### src/rtl/alu_ctrl_mul_pkg.sv
// -----------------------------------------------------------------------------
// alu_ctrl_mul_pkg
// Shared definitions for the EX-stage ALU control / multiply block:
//   - ALU slice select codes (SEL_*)
//   - R-type funct codes (FUNCT_*)
//   - main-control alu_op encodings (ALUOP_*)
//   - multiply sequencer state enum
//   - decode helper turning alu_op/funct into slice select + b-invert
// -----------------------------------------------------------------------------
package alu_ctrl_mul_pkg;

  // ALU slice select codes
  localparam logic [2:0] SEL_ADD  = 3'b010;
  localparam logic [2:0] SEL_SUB  = 3'b110;
  localparam logic [2:0] SEL_AND  = 3'b000;
  localparam logic [2:0] SEL_OR   = 3'b001;
  localparam logic [2:0] SEL_SLT  = 3'b111;
  localparam logic [2:0] SEL_ZERO = 3'b011;

  // R-type funct field values
  localparam logic [5:0] FUNCT_ADD   = 6'b100000;
  localparam logic [5:0] FUNCT_SUB   = 6'b100010;
  localparam logic [5:0] FUNCT_AND   = 6'b100100;
  localparam logic [5:0] FUNCT_OR    = 6'b100101;
  localparam logic [5:0] FUNCT_SLT   = 6'b101010;
  localparam logic [5:0] FUNCT_MULTU = 6'b011001;
  localparam logic [5:0] FUNCT_MFHI  = 6'b010000;
  localparam logic [5:0] FUNCT_MFLO  = 6'b010010;

  // main-control alu_op encodings
  localparam logic [1:0] ALUOP_ADD   = 2'b00;
  localparam logic [1:0] ALUOP_SUB   = 2'b01;
  localparam logic [1:0] ALUOP_RTYPE = 2'b10;
  localparam logic [1:0] ALUOP_RSVD  = 2'b11;

  // multiply sequencer states
  typedef enum logic [1:0] {
    ST_IDLE = 2'b00,
    ST_BUSY = 2'b01,
    ST_DONE = 2'b10
  } state_e;

  // decoded ALU control pair
  typedef struct packed {
    logic [2:0] sel;
    logic       invert;
  } alu_ctl_t;

  // Maps alu_op/funct onto the slice select and the b-invert/carry-in line.
  // multu/mfhi/mflo and unknown functs force the ALU output to zero.
  function automatic alu_ctl_t decode_alu(input logic [1:0] op, input logic [5:0] fn);
    alu_ctl_t ctl;
    ctl.sel    = SEL_ZERO;
    ctl.invert = 1'b0;
    case (op)
      ALUOP_ADD: begin
        ctl.sel    = SEL_ADD;
        ctl.invert = 1'b0;
      end
      ALUOP_SUB: begin
        ctl.sel    = SEL_SUB;
        ctl.invert = 1'b1;
      end
      ALUOP_RTYPE: begin
        case (fn)
          FUNCT_ADD: begin
            ctl.sel    = SEL_ADD;
            ctl.invert = 1'b0;
          end
          FUNCT_SUB: begin
            ctl.sel    = SEL_SUB;
            ctl.invert = 1'b1;
          end
          FUNCT_AND: begin
            ctl.sel    = SEL_AND;
            ctl.invert = 1'b0;
          end
          FUNCT_OR: begin
            ctl.sel    = SEL_OR;
            ctl.invert = 1'b0;
          end
          FUNCT_SLT: begin
            ctl.sel    = SEL_SLT;
            ctl.invert = 1'b1;
          end
          default: begin
            ctl.sel    = SEL_ZERO;
            ctl.invert = 1'b0;
          end
        endcase
      end
      default: begin
        ctl.sel    = SEL_ZERO;
        ctl.invert = 1'b0;
      end
    endcase
    return ctl;
  endfunction

endpackage

### src/rtl/alu_ctrl_mul_if.sv
// -----------------------------------------------------------------------------
// alu_ctrl_mul_if
// Bus between the EX pipeline stage and the ALU control / multiply block.
//   master (pipeline): drives i_valid, alu_op, funct, op_a, op_b;
//                      receives alu_sel, alu_invert, use_hilo, hilo_result,
//                      stall, mul_done
//   slave  (alu_ctrl_mul): the opposite directions
// -----------------------------------------------------------------------------
interface alu_ctrl_mul_if #(
  parameter int WIDTH = 32
) ();

  logic             i_valid;
  logic [1:0]       alu_op;
  logic [5:0]       funct;
  logic [WIDTH-1:0] op_a;
  logic [WIDTH-1:0] op_b;
  logic [2:0]       alu_sel;
  logic             alu_invert;
  logic             use_hilo;
  logic [WIDTH-1:0] hilo_result;
  logic             stall;
  logic             mul_done;

  modport master (
    output i_valid, alu_op, funct, op_a, op_b,
    input  alu_sel, alu_invert, use_hilo, hilo_result, stall, mul_done
  );

  modport slave (
    input  i_valid, alu_op, funct, op_a, op_b,
    output alu_sel, alu_invert, use_hilo, hilo_result, stall, mul_done
  );

endinterface

### src/rtl/alu_ctrl_mul_mul_shift_add.sv
// -----------------------------------------------------------------------------
// mul_shift_add
// Datapath of the iterative unsigned shift-add multiplier.
//   clk, rst_n   : clock, asynchronous active-low reset
//   start        : load operands, clear product and iteration counter
//   step         : perform one shift-add iteration
//   mcand_in     : multiplicand (zero-extended internally to 2*WIDTH)
//   mplr_in      : multiplier
//   prod_next    : product value after the current iteration's add
//   last         : current iteration is the final one (cnt == MUL_CYCLES-1)
// -----------------------------------------------------------------------------
module mul_shift_add #(
  parameter int WIDTH      = 32,
  parameter int MUL_CYCLES = 32
) (
  input  logic               clk,
  input  logic               rst_n,
  input  logic               start,
  input  logic               step,
  input  logic [WIDTH-1:0]   mcand_in,
  input  logic [WIDTH-1:0]   mplr_in,
  output logic [2*WIDTH-1:0] prod_next,
  output logic               last
);

  localparam int CW = (MUL_CYCLES > 1) ? $clog2(MUL_CYCLES) : 1;

  logic [2*WIDTH-1:0] mcand_r;
  logic [WIDTH-1:0]   mplr_r;
  logic [2*WIDTH-1:0] prod_r;
  logic [CW-1:0]      cnt_r;
  logic [2*WIDTH-1:0] prod_next_s;

  // Conditional accumulate: add the shifted multiplicand when the multiplier LSB is set.
  always_comb begin
    prod_next_s = prod_r;
    if (mplr_r[0]) begin
      prod_next_s = prod_r + mcand_r;
    end else begin
      prod_next_s = prod_r;
    end
  end

  assign prod_next = prod_next_s;
  assign last      = (cnt_r == CW'(MUL_CYCLES - 1));

  // Operand/product/counter registers: load on start, shift-add on step.
  always_ff @(posedge clk or negedge rst_n) begin
    if (!rst_n) begin
      mcand_r <= {(2*WIDTH){1'b0}};
      mplr_r  <= {WIDTH{1'b0}};
      prod_r  <= {(2*WIDTH){1'b0}};
      cnt_r   <= {CW{1'b0}};
    end else if (start) begin
      mcand_r <= {{WIDTH{1'b0}}, mcand_in};
      mplr_r  <= mplr_in;
      prod_r  <= {(2*WIDTH){1'b0}};
      cnt_r   <= {CW{1'b0}};
    end else if (step) begin
      prod_r  <= prod_next_s;
      mcand_r <= {mcand_r[2*WIDTH-2:0], 1'b0};
      mplr_r  <= {1'b0, mplr_r[WIDTH-1:1]};
      cnt_r   <= cnt_r + CW'(1);
    end
  end

endmodule

### src/rtl/alu_ctrl_mul.sv
// -----------------------------------------------------------------------------
// alu_ctrl_mul
// EX-stage ALU control plus multu/mfhi/mflo support.
//   clk    : rising-edge clock
//   rst_n  : asynchronous active-low reset
//   bus    : alu_ctrl_mul_if slave port
//            in : i_valid, alu_op, funct, op_a (multiplicand), op_b (multiplier)
//            out: alu_sel, alu_invert, use_hilo, hilo_result, stall, mul_done
// A multu accepted in IDLE or DONE stalls the pipeline for the issue cycle plus
// MUL_CYCLES iterations; HI/LO are written on the final iteration edge, so the
// DONE cycle (mul_done high) already sees the new product.
// -----------------------------------------------------------------------------
module alu_ctrl_mul
  import alu_ctrl_mul_pkg::*;
#(
  parameter int WIDTH      = 32,
  parameter int MUL_CYCLES = 32
) (
  input  logic           clk,
  input  logic           rst_n,
  alu_ctrl_mul_if.slave  bus
);

  alu_ctl_t           ctl_s;
  logic               is_rtype_s;
  logic               is_mul_s;
  logic               is_mfhi_s;
  logic               is_mflo_s;
  state_e             state_r;
  state_e             state_nxt_s;
  logic               stall_s;
  logic               start_s;
  logic               step_s;
  logic               hilo_we_s;
  logic               last_s;
  logic [2*WIDTH-1:0] prod_next_s;
  logic [WIDTH-1:0]   hi_r;
  logic [WIDTH-1:0]   lo_r;
  logic [WIDTH-1:0]   hilo_result_s;

  // Decode does not look at i_valid; only the mul/hilo qualifiers do.
  assign ctl_s          = decode_alu(bus.alu_op, bus.funct);
  assign bus.alu_sel    = ctl_s.sel;
  assign bus.alu_invert = ctl_s.invert;

  assign is_rtype_s = bus.i_valid && (bus.alu_op == ALUOP_RTYPE);
  assign is_mul_s   = is_rtype_s && (bus.funct == FUNCT_MULTU);
  assign is_mfhi_s  = is_rtype_s && (bus.funct == FUNCT_MFHI);
  assign is_mflo_s  = is_rtype_s && (bus.funct == FUNCT_MFLO);

  mul_shift_add #(
    .WIDTH      (WIDTH),
    .MUL_CYCLES (MUL_CYCLES)
  ) u_mul (
    .clk       (clk),
    .rst_n     (rst_n),
    .start     (start_s),
    .step      (step_s),
    .mcand_in  (bus.op_a),
    .mplr_in   (bus.op_b),
    .prod_next (prod_next_s),
    .last      (last_s)
  );

  // Sequencer state register.
  always_ff @(posedge clk or negedge rst_n) begin
    if (!rst_n) begin
      state_r <= ST_IDLE;
    end else begin
      state_r <= state_nxt_s;
    end
  end

  // Next-state, stall and datapath controls. A multu seen in DONE starts a
  // fresh multiply; any instruction seen in BUSY is ignored (EX is frozen).
  always_comb begin
    state_nxt_s = state_r;
    stall_s     = 1'b0;
    start_s     = 1'b0;
    step_s      = 1'b0;
    hilo_we_s   = 1'b0;
    case (state_r)
      ST_IDLE, ST_DONE: begin
        stall_s = is_mul_s;
        if (is_mul_s) begin
          start_s     = 1'b1;
          state_nxt_s = ST_BUSY;
        end else begin
          state_nxt_s = ST_IDLE;
        end
      end
      ST_BUSY: begin
        stall_s = 1'b1;
        step_s  = 1'b1;
        if (last_s) begin
          hilo_we_s   = 1'b1;
          state_nxt_s = ST_DONE;
        end else begin
          state_nxt_s = ST_BUSY;
        end
      end
      default: begin
        state_nxt_s = ST_IDLE;
      end
    endcase
  end

  // HI/LO capture the final product on the last iteration edge.
  always_ff @(posedge clk or negedge rst_n) begin
    if (!rst_n) begin
      hi_r <= {WIDTH{1'b0}};
      lo_r <= {WIDTH{1'b0}};
    end else if (hilo_we_s) begin
      hi_r <= prod_next_s[2*WIDTH-1:WIDTH];
      lo_r <= prod_next_s[WIDTH-1:0];
    end
  end

  // HI/LO read mux for mfhi/mflo.
  always_comb begin
    hilo_result_s = {WIDTH{1'b0}};
    if (is_mfhi_s) begin
      hilo_result_s = hi_r;
    end else if (is_mflo_s) begin
      hilo_result_s = lo_r;
    end else begin
      hilo_result_s = {WIDTH{1'b0}};
    end
  end

  assign bus.use_hilo    = is_mfhi_s || is_mflo_s;
  assign bus.hilo_result = hilo_result_s;
  assign bus.stall       = stall_s;
  assign bus.mul_done    = (state_r == ST_DONE);

endmodule

### src/flat_wrapper.sv
// flat-port wrapper written by rule: the top's interface ports become plain ports
module alu_ctrl_mul_flat import alu_ctrl_mul_pkg::*;
#(
  parameter int WIDTH      = 32,
  parameter int MUL_CYCLES = 32
)
  (clk, rst_n, bus_i_valid, bus_alu_op, bus_funct, bus_op_a, bus_op_b, bus_alu_sel, bus_alu_invert, bus_use_hilo, bus_hilo_result, bus_stall, bus_mul_done);
  alu_ctrl_mul_if #(.WIDTH(WIDTH)) bus_i ();
  input  logic clk;
  input  logic rst_n;
  input wire logic [$bits(bus_i.i_valid)-1:0] bus_i_valid;
  input wire logic [$bits(bus_i.alu_op)-1:0] bus_alu_op;
  input wire logic [$bits(bus_i.funct)-1:0] bus_funct;
  input wire logic [$bits(bus_i.op_a)-1:0] bus_op_a;
  input wire logic [$bits(bus_i.op_b)-1:0] bus_op_b;
  output wire logic [$bits(bus_i.alu_sel)-1:0] bus_alu_sel;
  output wire logic [$bits(bus_i.alu_invert)-1:0] bus_alu_invert;
  output wire logic [$bits(bus_i.use_hilo)-1:0] bus_use_hilo;
  output wire logic [$bits(bus_i.hilo_result)-1:0] bus_hilo_result;
  output wire logic [$bits(bus_i.stall)-1:0] bus_stall;
  output wire logic [$bits(bus_i.mul_done)-1:0] bus_mul_done;
  assign bus_i.i_valid = bus_i_valid;
  assign bus_i.alu_op = bus_alu_op;
  assign bus_i.funct = bus_funct;
  assign bus_i.op_a = bus_op_a;
  assign bus_i.op_b = bus_op_b;
  assign bus_alu_sel = bus_i.alu_sel;
  assign bus_alu_invert = bus_i.alu_invert;
  assign bus_use_hilo = bus_i.use_hilo;
  assign bus_hilo_result = bus_i.hilo_result;
  assign bus_stall = bus_i.stall;
  assign bus_mul_done = bus_i.mul_done;
  alu_ctrl_mul #(.WIDTH(WIDTH), .MUL_CYCLES(MUL_CYCLES)) u_core (.clk(clk), .rst_n(rst_n), .bus(bus_i));
endmodule
### config.mk
export PLATFORM = ihp-sg13g2
export DESIGN_NAME = alu_ctrl_mul_flat
export DESIGN_NICKNAME = d
export VERILOG_FILES = /design/src/rtl/alu_ctrl_mul_pkg.sv /design/src/rtl/alu_ctrl_mul_if.sv /design/src/rtl/alu_ctrl_mul_mul_shift_add.sv /design/src/rtl/alu_ctrl_mul.sv /design/src/flat_wrapper.sv
export SDC_FILE = /design/constraint.sdc
export NUM_CORES = 1
export LEC_CHECK = 0
export ABC_AREA = 1
export BUFFER_PORTS_ARGS = -buffer_cell sg13g2_buf_2
export CELL_PAD_IN_SITES_DETAIL_PLACEMENT = 1
export CELL_PAD_IN_SITES_GLOBAL_PLACEMENT = 1
export CORE_ASPECT_RATIO = 1.25
export CORE_MARGIN = 35
export CORE_UTILIZATION = 35
export DETAILED_ROUTE_END_ITERATION = 16
export PLACE_DENSITY = 0.66
export SYNTH_ARGS = -nofsm -noshare
export SYNTH_HDL_FRONTEND = slang
export SYNTH_SLANG_ARGS = --single-unit
export TNS_END_PERCENT = 10
### constraint.sdc
create_clock -name clk -period 8.6 [get_ports clk]
set_input_delay 1.72 -clock clk [delete_from_list [all_inputs] [get_ports clk]]
set_output_delay 1.72 -clock clk [all_outputs]
set_load 0.01 [all_outputs]
==> flow_metrics.py, run 1 <==
metrics = {
    "worst_setup_path": {
        "cp.required_ps": 6880,
        "max_stage_delay_ps": 210,
        "critical_path_class": "in2out",
        "rr_worst_depth": 44,
        "r2r_start": "u_core.u_mul.mcand_r[0]$_DFFE_PN0P_",
        "crit_buf_inv": 7,
        "r2r-end": "u_core.hi_r[30]$_DFFE_PN0P_",
        "cp_max_fo": 8,
        "arrival_ps": 3110,
        "r2r_slack_ps": 5010,
        "crit_family": "buffers and inverters",
        "setup.worst_path.end_class": "output pin",
        "critPathSlowestCell": "buf_1",
        "crit_path_start_kind": "input pin",
        "path_cells": "buf_2 > inv_1 > nor2_1 > nand4_1 > nor2_1 > buf_1 > buf_1 > buf_1 > inv_1 > o21ai_1 > buf_2",
        "cpMostUsedCell": "buf_1",
    },
    "finish": {
        "diodes": 0,
        "fin_area_um2": 27830,
        "layout_common_cells": "nand2_1, dfrbpq_1, o21ai_1",
        "finalNetCount": 2139,
        "mostFrequentLayoutCell": "nand2_1",
        "area_growth_pct": 12.98,
        "drive_gt1_share_pct": 11.33,
        "final_cell_count_no_fill": 2066,
    },
    "power": {
        "pwr-share-comb_pct": 33.4,
        "p_clk_share_pct": 21.8,
        "p_int_mw": 3.184,
        "p_total_mw": 4.758,
        "swShare_pct": 33.01,
        "switchingPower_mw": 1.571,
        "p_per_area_nw_per_um2": 171.0,
        "power.leakage_nw": 2526,
        "pwr-share-seq_pct": 44.8,
        "ir_worst_vdd_mv": 6.621,
    },
    "drt": {
        "dr_wl_metal4_um": 584,
        "viasPerCell": 5.956,
        "drt_iter0_drc": 539,
        "drtAntennaViolNets": 0,
        "wirelength_mm": 60.36,
        "wl_metal3_mm": 29.25,
        "routed-via-count": 12310,
        "drc_errors": 0,
        "post_drt_wl_per_cell_um": 29.22,
        "drt-pass1-iter-count": 4,
        "wl_metal2_mm": 30.49,
    },
    "floorplan": {
        "nWellTaps": 0,
        "die_height_um": 366.6,
        "num_io_pins": 114,
        "die_area_um2": 112700,
        "core_area_um2": 69020,
        "core.rowCount": 77,
        "initial_utilization_pct": 35.69,
        "die_w_um": 307.3,
    },
    "sta": {
        "drv_fanout": 0,
        "max_freq_ghz": 0.2069,
        "slew_headroom_pct": 87.28,
        "setup_slack_ps": 3767,
        "hold_violations": 0,
        "timing.final.crit_share_pct": 56.19,
        "worst_slew_pin_slew_ps": 318.9,
        "rsz0062_at_grt": "no",
        "fin_skew_ps": 12.00,
        "final.setup.tns_ps": 0,
        "layout_min_cycle_time_ps": 4833,
        "slew_violations": 0,
        "finalSetupViolCount": 0,
    },
    "min_path": {
        "hold_class": "reg2reg",
        "min_from": "u_core.u_mul.mplr_r[17]$_DFFE_PN0P_",
        "whs_endpoint": "u_core.u_mul.mplr_r[17]$_DFFE_PN0P_",
        "whs_path_depth": 2,
    },
    "logic_synthesis": {
        "yosysSeqAreaShare_pct": 45.94,
        "synth.top_cell.area_share_pct": 45.94,
        "synth-xor-area-share_pct": 3.064,
        "syn-cell-area_um2": 24630,
        "synth_seq_cells": 231,
        "synth_compound_area_share_pct": 15.15,
        "synth-simple-area-share_pct": 28.16,
        "yosysTopAreaCell": "dfrbpq_1",
        "yosys_warnings": 1,
        "synthTopCellsByArea": "dfrbpq_1, nand2_1, o21ai_1",
        "synth_comb_area_leader": "simple AND/OR/NAND/NOR gates",
        "postSynthCellCount": 1847,
        "syn-num-nets": 1922,
        "postSynthAreaPerCell_um2": 13.34,
        "ys_types": 29,
        "muxShareOfSynthArea_pct": 0,
    },
    "cts": {
        "clk_pin_slew_worst_paths_ps": 20,
        "clk_latency_ps": 260,
        "hold_buffers": 0,
        "clk_path_buf_depth": 3,
        "cts_resized": 0,
        "cts_tree": "done",
        "cts_root_buffer": "buf_16",
        "postCtsSetupRepairBufs": 0,
        "clkSinkCount": 231,
        "htree_levels": 3,
        "cts_buffers": 38,
    },
    "global_routing": {
        "grt_max_degree": 9,
        "grtUsageTotal_pct": 6.974,
        "grt_pass1_vias": 13190,
        "grt_first_pass_wirelength_mm": 92.19,
        "antenna_found_initial": 0,
        "globalRoute.totalOverflow": 0,
    },
    "place": {
        "placedCellCount": 2024,
        "portBuffers": 113,
        "dpl_cell_area_um2": 25970,
        "place_congestion": 0.5393,
        "pre_cts_slack_ps": 3750,
        "dp_hpwl_mm": 50.15,
    },
    "status": {
        "outcome": "completed",
    },
    "run": {
        "cap_violations": 0,
    },
}
## worst max-delay path by stage
stage,endpoint,depth (start not counted),start
after floorplan,bus_stall,10,bus_alu_op[1]
after global placement,bus_stall,10,bus_alu_op[1]
after detailed placement,bus_stall,10,bus_alu_op[1]
after CTS,bus_stall,10,bus_alu_op[1]
after global routing,bus_stall,10,bus_alu_op[1]
final,bus_hilo_result[25],11,bus_alu_op[1]
## through the flow
step                      hold slack [ps]  util, %
after detailed placement            295.7    37.62
final                               300.2    40.33
after global routing                318.1    40.33
after CTS                           304.8    40.33
after floorplan                     267.9        -
after global placement              289.4    37.62
## cells in the mapped netlist
master and count:
nor4_1 4, xnor2_1 46, o21ai_1 219, inv_1 211, and2_1 7, nor2_2 2, nand3_1 73, buf_8 7
and3_1 4, nand2b_2 5, buf_2 3, buf_1 66, a221oi_1 4, nand3b_1 3, nand2b_1 10, a22oi_1 33
nor2b_2 1, buf_16 1, nor2_1 211, nand4_1 4, nor3_1 12, a21o_1 1, dfrbpq_1 231, a21oi_1 145
xor2_1 6, nor2b_1 41, nand2_1 425, inv_2 4, nand2_2 68
## tightest hold or removal path, delay by kind of cell, from the launching register on
kind | cells | cell delay (ps)
buffers and inverters | 1 | 30
DFF | 1 | 170
AOI/OAI and AO/OA | 1 | 50
## power groups by stage
stage	sequential (mW)	combinational (mW)	clock [mW]
final	2.13	1.59	1.04
after CTS	2.14	1.61	1.04
after global routing	2.18	1.82	1.08
after global placement	2.14	1.56	0
after detailed placement	2.15	1.60	0
after floorplan	2.06	1.21	0
## routing by layer
metal	vias up	share of wire (%)	global-route usage, %
Metal2	5681	51	16.07
Metal5	-	0.058	0
Metal3	95	48	12.17
Metal4	4	0.97	0
Metal1	6525	-	-
## kinds of logic after synthesis
family / count (synthesis)
xor+xnor: 52
compound gates: 402
flops: 231
buf+inv: 292
simple gates: 870
## registers in the layout, indices dropped and copies added, names as in the netlist
register              flops
u_core.hi_r              32
u_core.lo_r              32
u_core.u_mul.prod_r      64
u_core.u_mul.mcand_r     64
u_core.u_mul.cnt_r        5
u_core.u_mul.mplr_r      32
u_core.state_r            2
## layout make-up
class | instances | area (um2)
Fill cell | 5063 | 41190
Multi-Input combinational cell | 1324 | 11420
Sequential cell | 231 | 11320
Timing Repair Buffer | 254 | 2048
Clock buffer | 41 | 1860
Inverter | 215 | 1178
Clock inverter | 1 | 5.443
Note: power is estimated with default switching activity, not from simulation.
==> inputs of run 2 (changes only) <==
PLACE_DENSITY = 0.68   (was 0.66)
clock period = 3.88 ns   (was 8.6 ns; I/O delays follow)
==> run 2 against run 1 <==
Net effect: critical endpoint is now u_core.u_mul.prod_r[61]$_DFFE_PN0P_; core utilization up 0.082 points; highest routed layer unchanged; sequential cell count stayed put; count of clock-buffer cells in the layout is the same; largest power group unchanged; sequential share of layout area decreased by 0.082 points; non-clock buffer count grew 7; worst hold slack better by 2.2 ps; register-to-register slack worse by 4500 ps; first-iteration DRC count increased by 3.7%; clock power up 120%.
==> flow_metrics.py, run 2 (synthesis gave the netlist of run 1 again) <==
metrics = {
    "finish": {
        "area_growth_pct": 13.21,
        "mostFrequentLayoutCell": "nand2_1",
        "layout_common_cells": "nand2_1, dfrbpq_1, o21ai_1",
        "fin_util_pct": 40.41,
        "top_regs": "u_core.u_mul.mcand_r (64), u_core.u_mul.prod_r (64)",
        "fin_area_um2": 27890,
        "finalNetCount": 2146,
        "drive_gt1_share_pct": 11.43,
        "diodes": 0,
    },
    "drt": {
        "drc_errors": 0,
        "dr_wl_metal4_um": 706,
        "wl_metal3_mm": 29.98,
        "drtAntennaViolNets": 0,
        "post_drt_wl_per_cell_um": 29.50,
        "drt-pass1-iter-count": 4,
        "wirelength_mm": 61.15,
        "routed-via-count": 12380,
        "wl_metal2_mm": 30.43,
        "viasPerCell": 5.973,
        "drt_iter0_drc": 559,
    },
    "sta": {
        "hold_violations": 0,
        "timing.final.crit_share_pct": 86.59,
        "rsz0062_at_grt": "no",
        "setup_slack_ps": 520.5,
        "slew_violations": 0,
        "finalSetupViolCount": 0,
        "slew_headroom_pct": 82.62,
        "worst_slew_pin_slew_ps": 435.9,
        "layout_min_cycle_time_ps": 3360,
        "drv_fanout": 0,
        "fin_skew_ps": 10.53,
        "final.setup.tns_ps": 0,
        "max_freq_ghz": 0.2977,
    },
    "cts": {
        "postCtsSetupRepairBufs": 0,
        "cts_tree": "done",
        "htree_levels": 3,
        "clk_path_buf_depth": 3,
        "hold_buffers": 0,
        "clk_latency_ps": 270,
        "cts_buffers": 38,
        "clk_pin_slew_worst_paths_ps": 20,
        "clkSinkCount": 231,
        "cts_root_buffer": "buf_16",
        "cts_resized": 0,
    },
    "place": {
        "dpl_cell_area_um2": 26020,
        "place_congestion": 0.5404,
        "dp_hpwl_mm": 50.66,
        "portBuffers": 113,
        "pre_cts_slack_ps": 511.8,
    },
    "global_routing": {
        "grtUsageTotal_pct": 7.082,
        "antenna_found_initial": 2,
        "grt_pass1_vias": 13300,
        "grt_first_pass_wirelength_mm": 92.93,
        "globalRoute.totalOverflow": 0,
        "grt_max_degree": 9,
    },
    "worst_setup_path": {
        "rr_worst_depth": 43,
        "cpMostUsedCell": "nand2_2",
        "r2r_slack_ps": 520,
        "max_stage_delay_ps": 220,
        "r2r-end": "u_core.u_mul.prod_r[61]$_DFFE_PN0P_",
        "cp_max_fo": 4,
        "crit_path_start_kind": "flip-flop",
        "cp.required_ps": 4030,
        "r2r_start": "u_core.u_mul.mcand_r[0]$_DFFE_PN0P_",
        "critical_path_class": "reg2reg",
        "critPathSlowestCell": "dfrbpq_1",
        "setup.worst_path.end_class": "flip-flop",
        "arrival_ps": 3510,
    },
    "power": {
        "power.leakage_nw": 2515,
        "ir_worst_vdd_mv": 18.83,
        "p_per_area_nw_per_um2": 378.8,
    },
    "min_path": {
        "hold_class": "reg2reg",
        "whs_path_depth": 2,
        "min_from": "u_core.u_mul.mplr_r[17]$_DFFE_PN0P_",
        "whs_endpoint": "u_core.u_mul.mplr_r[17]$_DFFE_PN0P_",
    },
    "status": {
        "outcome": "completed",
    },
    "run": {
        "cap_violations": 0,
    },
    "floorplan": {
        "die_height_um": 366.6,
        "die_w_um": 307.3,
        "initial_utilization_pct": 35.69,
        "num_io_pins": 114,
        "core.rowCount": 77,
        "die_area_um2": 112700,
        "core_area_um2": 69020,
        "nWellTaps": 0,
    },
}
run 2: cell count changes in the layout (fill, tap and decap cells not counted), sizes merged:
cell | before | now
buf | 295 | 302
run 2: per-stage QoR:
stage	instances	hold slack [ps]	power [mW]
CTS	2073	302.7	10.64
detailed placement	2031	293.8	8.311
global placement	2031	290.6	8.220
finish	2073	302.3	10.56
global route	2073	320.1	11.26
floorplan	1847	267.9	7.254
run 2: how the worst max path moves through the flow:
stage	to	start	cells past startpoint	slack [ps]
after floorplan	u_core.u_mul.prod_r[57]$_DFFE_PN0P_	u_core.u_mul.prod_r[0]$_DFFE_PN0P_	42	1070
after global placement	u_core.u_mul.prod_r[61]$_DFFE_PN0P_	u_core.u_mul.prod_r[0]$_DFFE_PN0P_	43	650
after detailed placement	u_core.u_mul.prod_r[61]$_DFFE_PN0P_	u_core.u_mul.mcand_r[0]$_DFFE_PN0P_	43	510
after CTS	u_core.u_mul.prod_r[61]$_DFFE_PN0P_	u_core.u_mul.mcand_r[0]$_DFFE_PN0P_	43	500
after global routing	u_core.hi_r[25]$_DFFE_PN0P_	u_core.u_mul.mcand_r[0]$_DFFE_PN0P_	42	140
final	u_core.u_mul.prod_r[61]$_DFFE_PN0P_	u_core.u_mul.mcand_r[0]$_DFFE_PN0P_	43	520
run 2: layout make-up:
type | count | area, um2
Clock buffer | 41 | 1860
Multi-Input combinational cell | 1324 | 11420
Timing Repair Buffer | 261 | 2105
Sequential cell | 231 | 11320
Clock inverter | 1 | 5.443
Fill cell | 5062 | 41130
Inverter | 215 | 1178
run 2: worst max-delay path: cells and delay by family (launching register included):
kind / cells / cell delay [ps]
flops: 1 / 220
simple gates: 40 / 2630
compound gates: 2 / 360
buf+inv: 1 / 30
run 2: per-layer routing:
layer | global-route usage (%) | vias to the layer above | share of wire (%)
Metal1 | - | 6549 | -
Metal2 | 16.19 | 5728 | 50
Metal3 | 12.45 | 100 | 49
Metal4 | 0.01506 | 4 | 1.2
Metal5 | 0 | - | 0.044
run 2: power breakdown:
group,internal [mW],switching [mW]
Sequential,4.25,0.474
Clock,1.54,0.768
Combinational,1.28,2.26
==> inputs of run 3 (changes only) <==
CORE_MARGIN = 20   (was 35)
==> run 3 against run 2 <==
Net effect: non-clock buffer count up 1; highest routed layer is now Metal4; die area down 17%; design area about the same; first-iteration DRC count up 0.36%; sequential share of layout area about the same; via count up 0.66%; routed wire length up 0.10%; global-route usage up 1.5 points; worst hold slack better by 1.5 ps; critical path depth down 1; critical path type unchanged.
==> flow_metrics.py, run 3 (synthesis gave the netlist of run 1 again) <==
metrics = {
    "global_routing": {
        "grtUsageTotal_pct": 8.593,
        "antenna_found_initial": 0,
        "grt_max_degree": 9,
        "globalRoute.totalOverflow": 0,
        "grt_pass1_vias": 13290,
        "grt_first_pass_wirelength_mm": 93.16,
    },
    "sta": {
        "rsz0062_at_grt": "no",
        "setup_slack_ps": 538.7,
        "final.setup.tns_ps": 0,
        "timing.final.crit_share_pct": 86.12,
        "slew_headroom_pct": 82.27,
        "max_freq_ghz": 0.2993,
        "drv_fanout": 0,
        "slew_violations": 0,
        "layout_min_cycle_time_ps": 3341,
        "hold_violations": 0,
        "fin_skew_ps": 9.368,
        "worst_slew_pin_slew_ps": 444.5,
        "finalSetupViolCount": 0,
    },
    "cts": {
        "clk_pin_slew_worst_paths_ps": 20,
        "clk_path_buf_depth": 3,
        "cts_buffers": 38,
        "clkSinkCount": 231,
        "cts_resized": 0,
        "cts_root_buffer": "buf_16",
        "postCtsSetupRepairBufs": 0,
        "cts_tree": "done",
        "htree_levels": 3,
        "clk_latency_ps": 260,
        "hold_buffers": 0,
    },
    "drt": {
        "routed-via-count": 12460,
        "post_drt_wl_per_cell_um": 29.51,
        "wl_metal3_mm": 26.99,
        "drt_iter0_drc": 561,
        "viasPerCell": 6.009,
        "drc_errors": 0,
        "wirelength_mm": 61.21,
        "drtAntennaViolNets": 0,
        "dr_wl_metal4_um": 873,
        "drt-pass1-iter-count": 4,
        "wl_metal2_mm": 33.35,
    },
    "finish": {
        "fin_area_um2": 27890,
        "seq_area_um2": 11320,
        "mostFrequentLayoutCell": "nand2_1",
        "drive_gt1_share_pct": 11.43,
        "finalNetCount": 2147,
        "fill_cells": 5071,
        "multi_input_area_um2": 11420,
        "layout_common_cells": "nand2_1, dfrbpq_1, o21ai_1",
        "diodes": 0,
        "top_regs": "u_core.u_mul.mcand_r (64), u_core.u_mul.prod_r (64)",
        "final_cell_count_no_fill": 2074,
        "area_growth_pct": 13.24,
    },
    "run": {
        "cap_violations": 0,
    },
    "floorplan": {
        "die_w_um": 277.3,
        "core_area_um2": 69020,
        "num_io_pins": 114,
        "initial_utilization_pct": 35.69,
        "core.rowCount": 77,
        "die_area_um2": 93340,
        "nWellTaps": 0,
        "die_height_um": 336.6,
    },
    "worst_setup_path": {
        "crit_path_end": "u_core.hi_r[28]$_DFFE_PN0P_",
        "max_stage_delay_ps": 210,
        "critPathSlowestCell": "dfrbpq_1",
        "cpMostUsedCell": "nand2_2",
        "cp_max_fo": 3,
        "crit_path_start_kind": "flip-flop",
        "cp.required_ps": 4020,
        "setup.worst_path.end_class": "flip-flop",
        "r2r-end": "u_core.hi_r[28]$_DFFE_PN0P_",
        "critical_path_class": "reg2reg",
        "crit_path_start": "u_core.u_mul.prod_r[0]$_DFFE_PN0P_",
        "r2r_slack_ps": 540,
        "arrival_ps": 3480,
        "r2r_start": "u_core.u_mul.prod_r[0]$_DFFE_PN0P_",
        "rr_worst_depth": 42,
    },
    "power": {
        "power.leakage_nw": 2514,
        "ir_worst_vdd_mv": 10.40,
        "p_per_area_nw_per_um2": 379.2,
    },
    "place": {
        "dpl_cell_area_um2": 26030,
        "placedCellCount": 2032,
        "portBuffers": 113,
        "place_congestion": 0.5169,
        "dp_hpwl_mm": 50.68,
        "pre_cts_slack_ps": 492.5,
    },
    "min_path": {
        "whs_path_depth": 2,
        "hold_class": "reg2reg",
    },
    "status": {
        "outcome": "completed",
    },
}
-- run 3: cell types whose count changed in the layout (fill, tap and decap cells not counted), sizes merged --
cell and delta:
buf +1
-- run 3: final cells by class --
| cell class | count | area share [%] |
|---|---|---|
| sequential | 231 | 40.57 |
| clock buffer | 41 | 6.667 |
| multi-input combinational | 1324 | 40.95 |
| timing repair buffer | 262 | 7.571 |
| clock inverter | 1 | 0.01951 |
| inverter | 215 | 4.221 |
-- run 3: report_power, final --
part,internal (mW),switching [mW]
Combinational,1.28,2.26
Clock,1.54,0.758
Sequential,4.25,0.493
-- run 3: worst min path at each step --
stage	start	to	slack (ps)
after CTS	u_core.lo_r[30]$_DFFE_PN0P_	u_core.lo_r[30]$_DFFE_PN0P_	300
final	u_core.u_mul.mplr_r[11]$_DFFE_PN0P_	u_core.u_mul.mplr_r[11]$_DFFE_PN0P_	300
after detailed placement	u_core.lo_r[30]$_DFFE_PN0P_	u_core.lo_r[30]$_DFFE_PN0P_	290
after global placement	u_core.u_mul.mplr_r[30]$_DFFE_PN0P_	u_core.u_mul.mplr_r[30]$_DFFE_PN0P_	290
after floorplan	u_core.u_mul.mplr_r[31]$_DFFE_PN0P_	u_core.u_mul.mplr_r[31]$_DFFE_PN0P_	270
after global routing	u_core.lo_r[30]$_DFFE_PN0P_	u_core.lo_r[30]$_DFFE_PN0P_	310
-- run 3: stage by stage --
stage | power (mW) | hold slack, ps | util, %
global placement | 8.207 | 290.4 | 37.71
detailed placement | 8.297 | 293.7 | 37.71
finish | 10.58 | 303.8 | 40.42
global route | 11.25 | 314.8 | 40.42
CTS | 10.62 | 303.3 | 40.42
floorplan | 7.254 | 267.9 | -
-- run 3: critical path: cells and delay by family, from the launching register on --
kind	cells	cell delay, ps
simple gates	41	2850
compound gates	1	170
flops	1	210
-- run 3: per-layer routing --
metal | share of wire (%) | global-route usage, %
Metal4 | 1.4 | 0.02311
Metal5 | 0 | 0
Metal2 | 54 | 21.30
Metal3 | 44 | 13.83
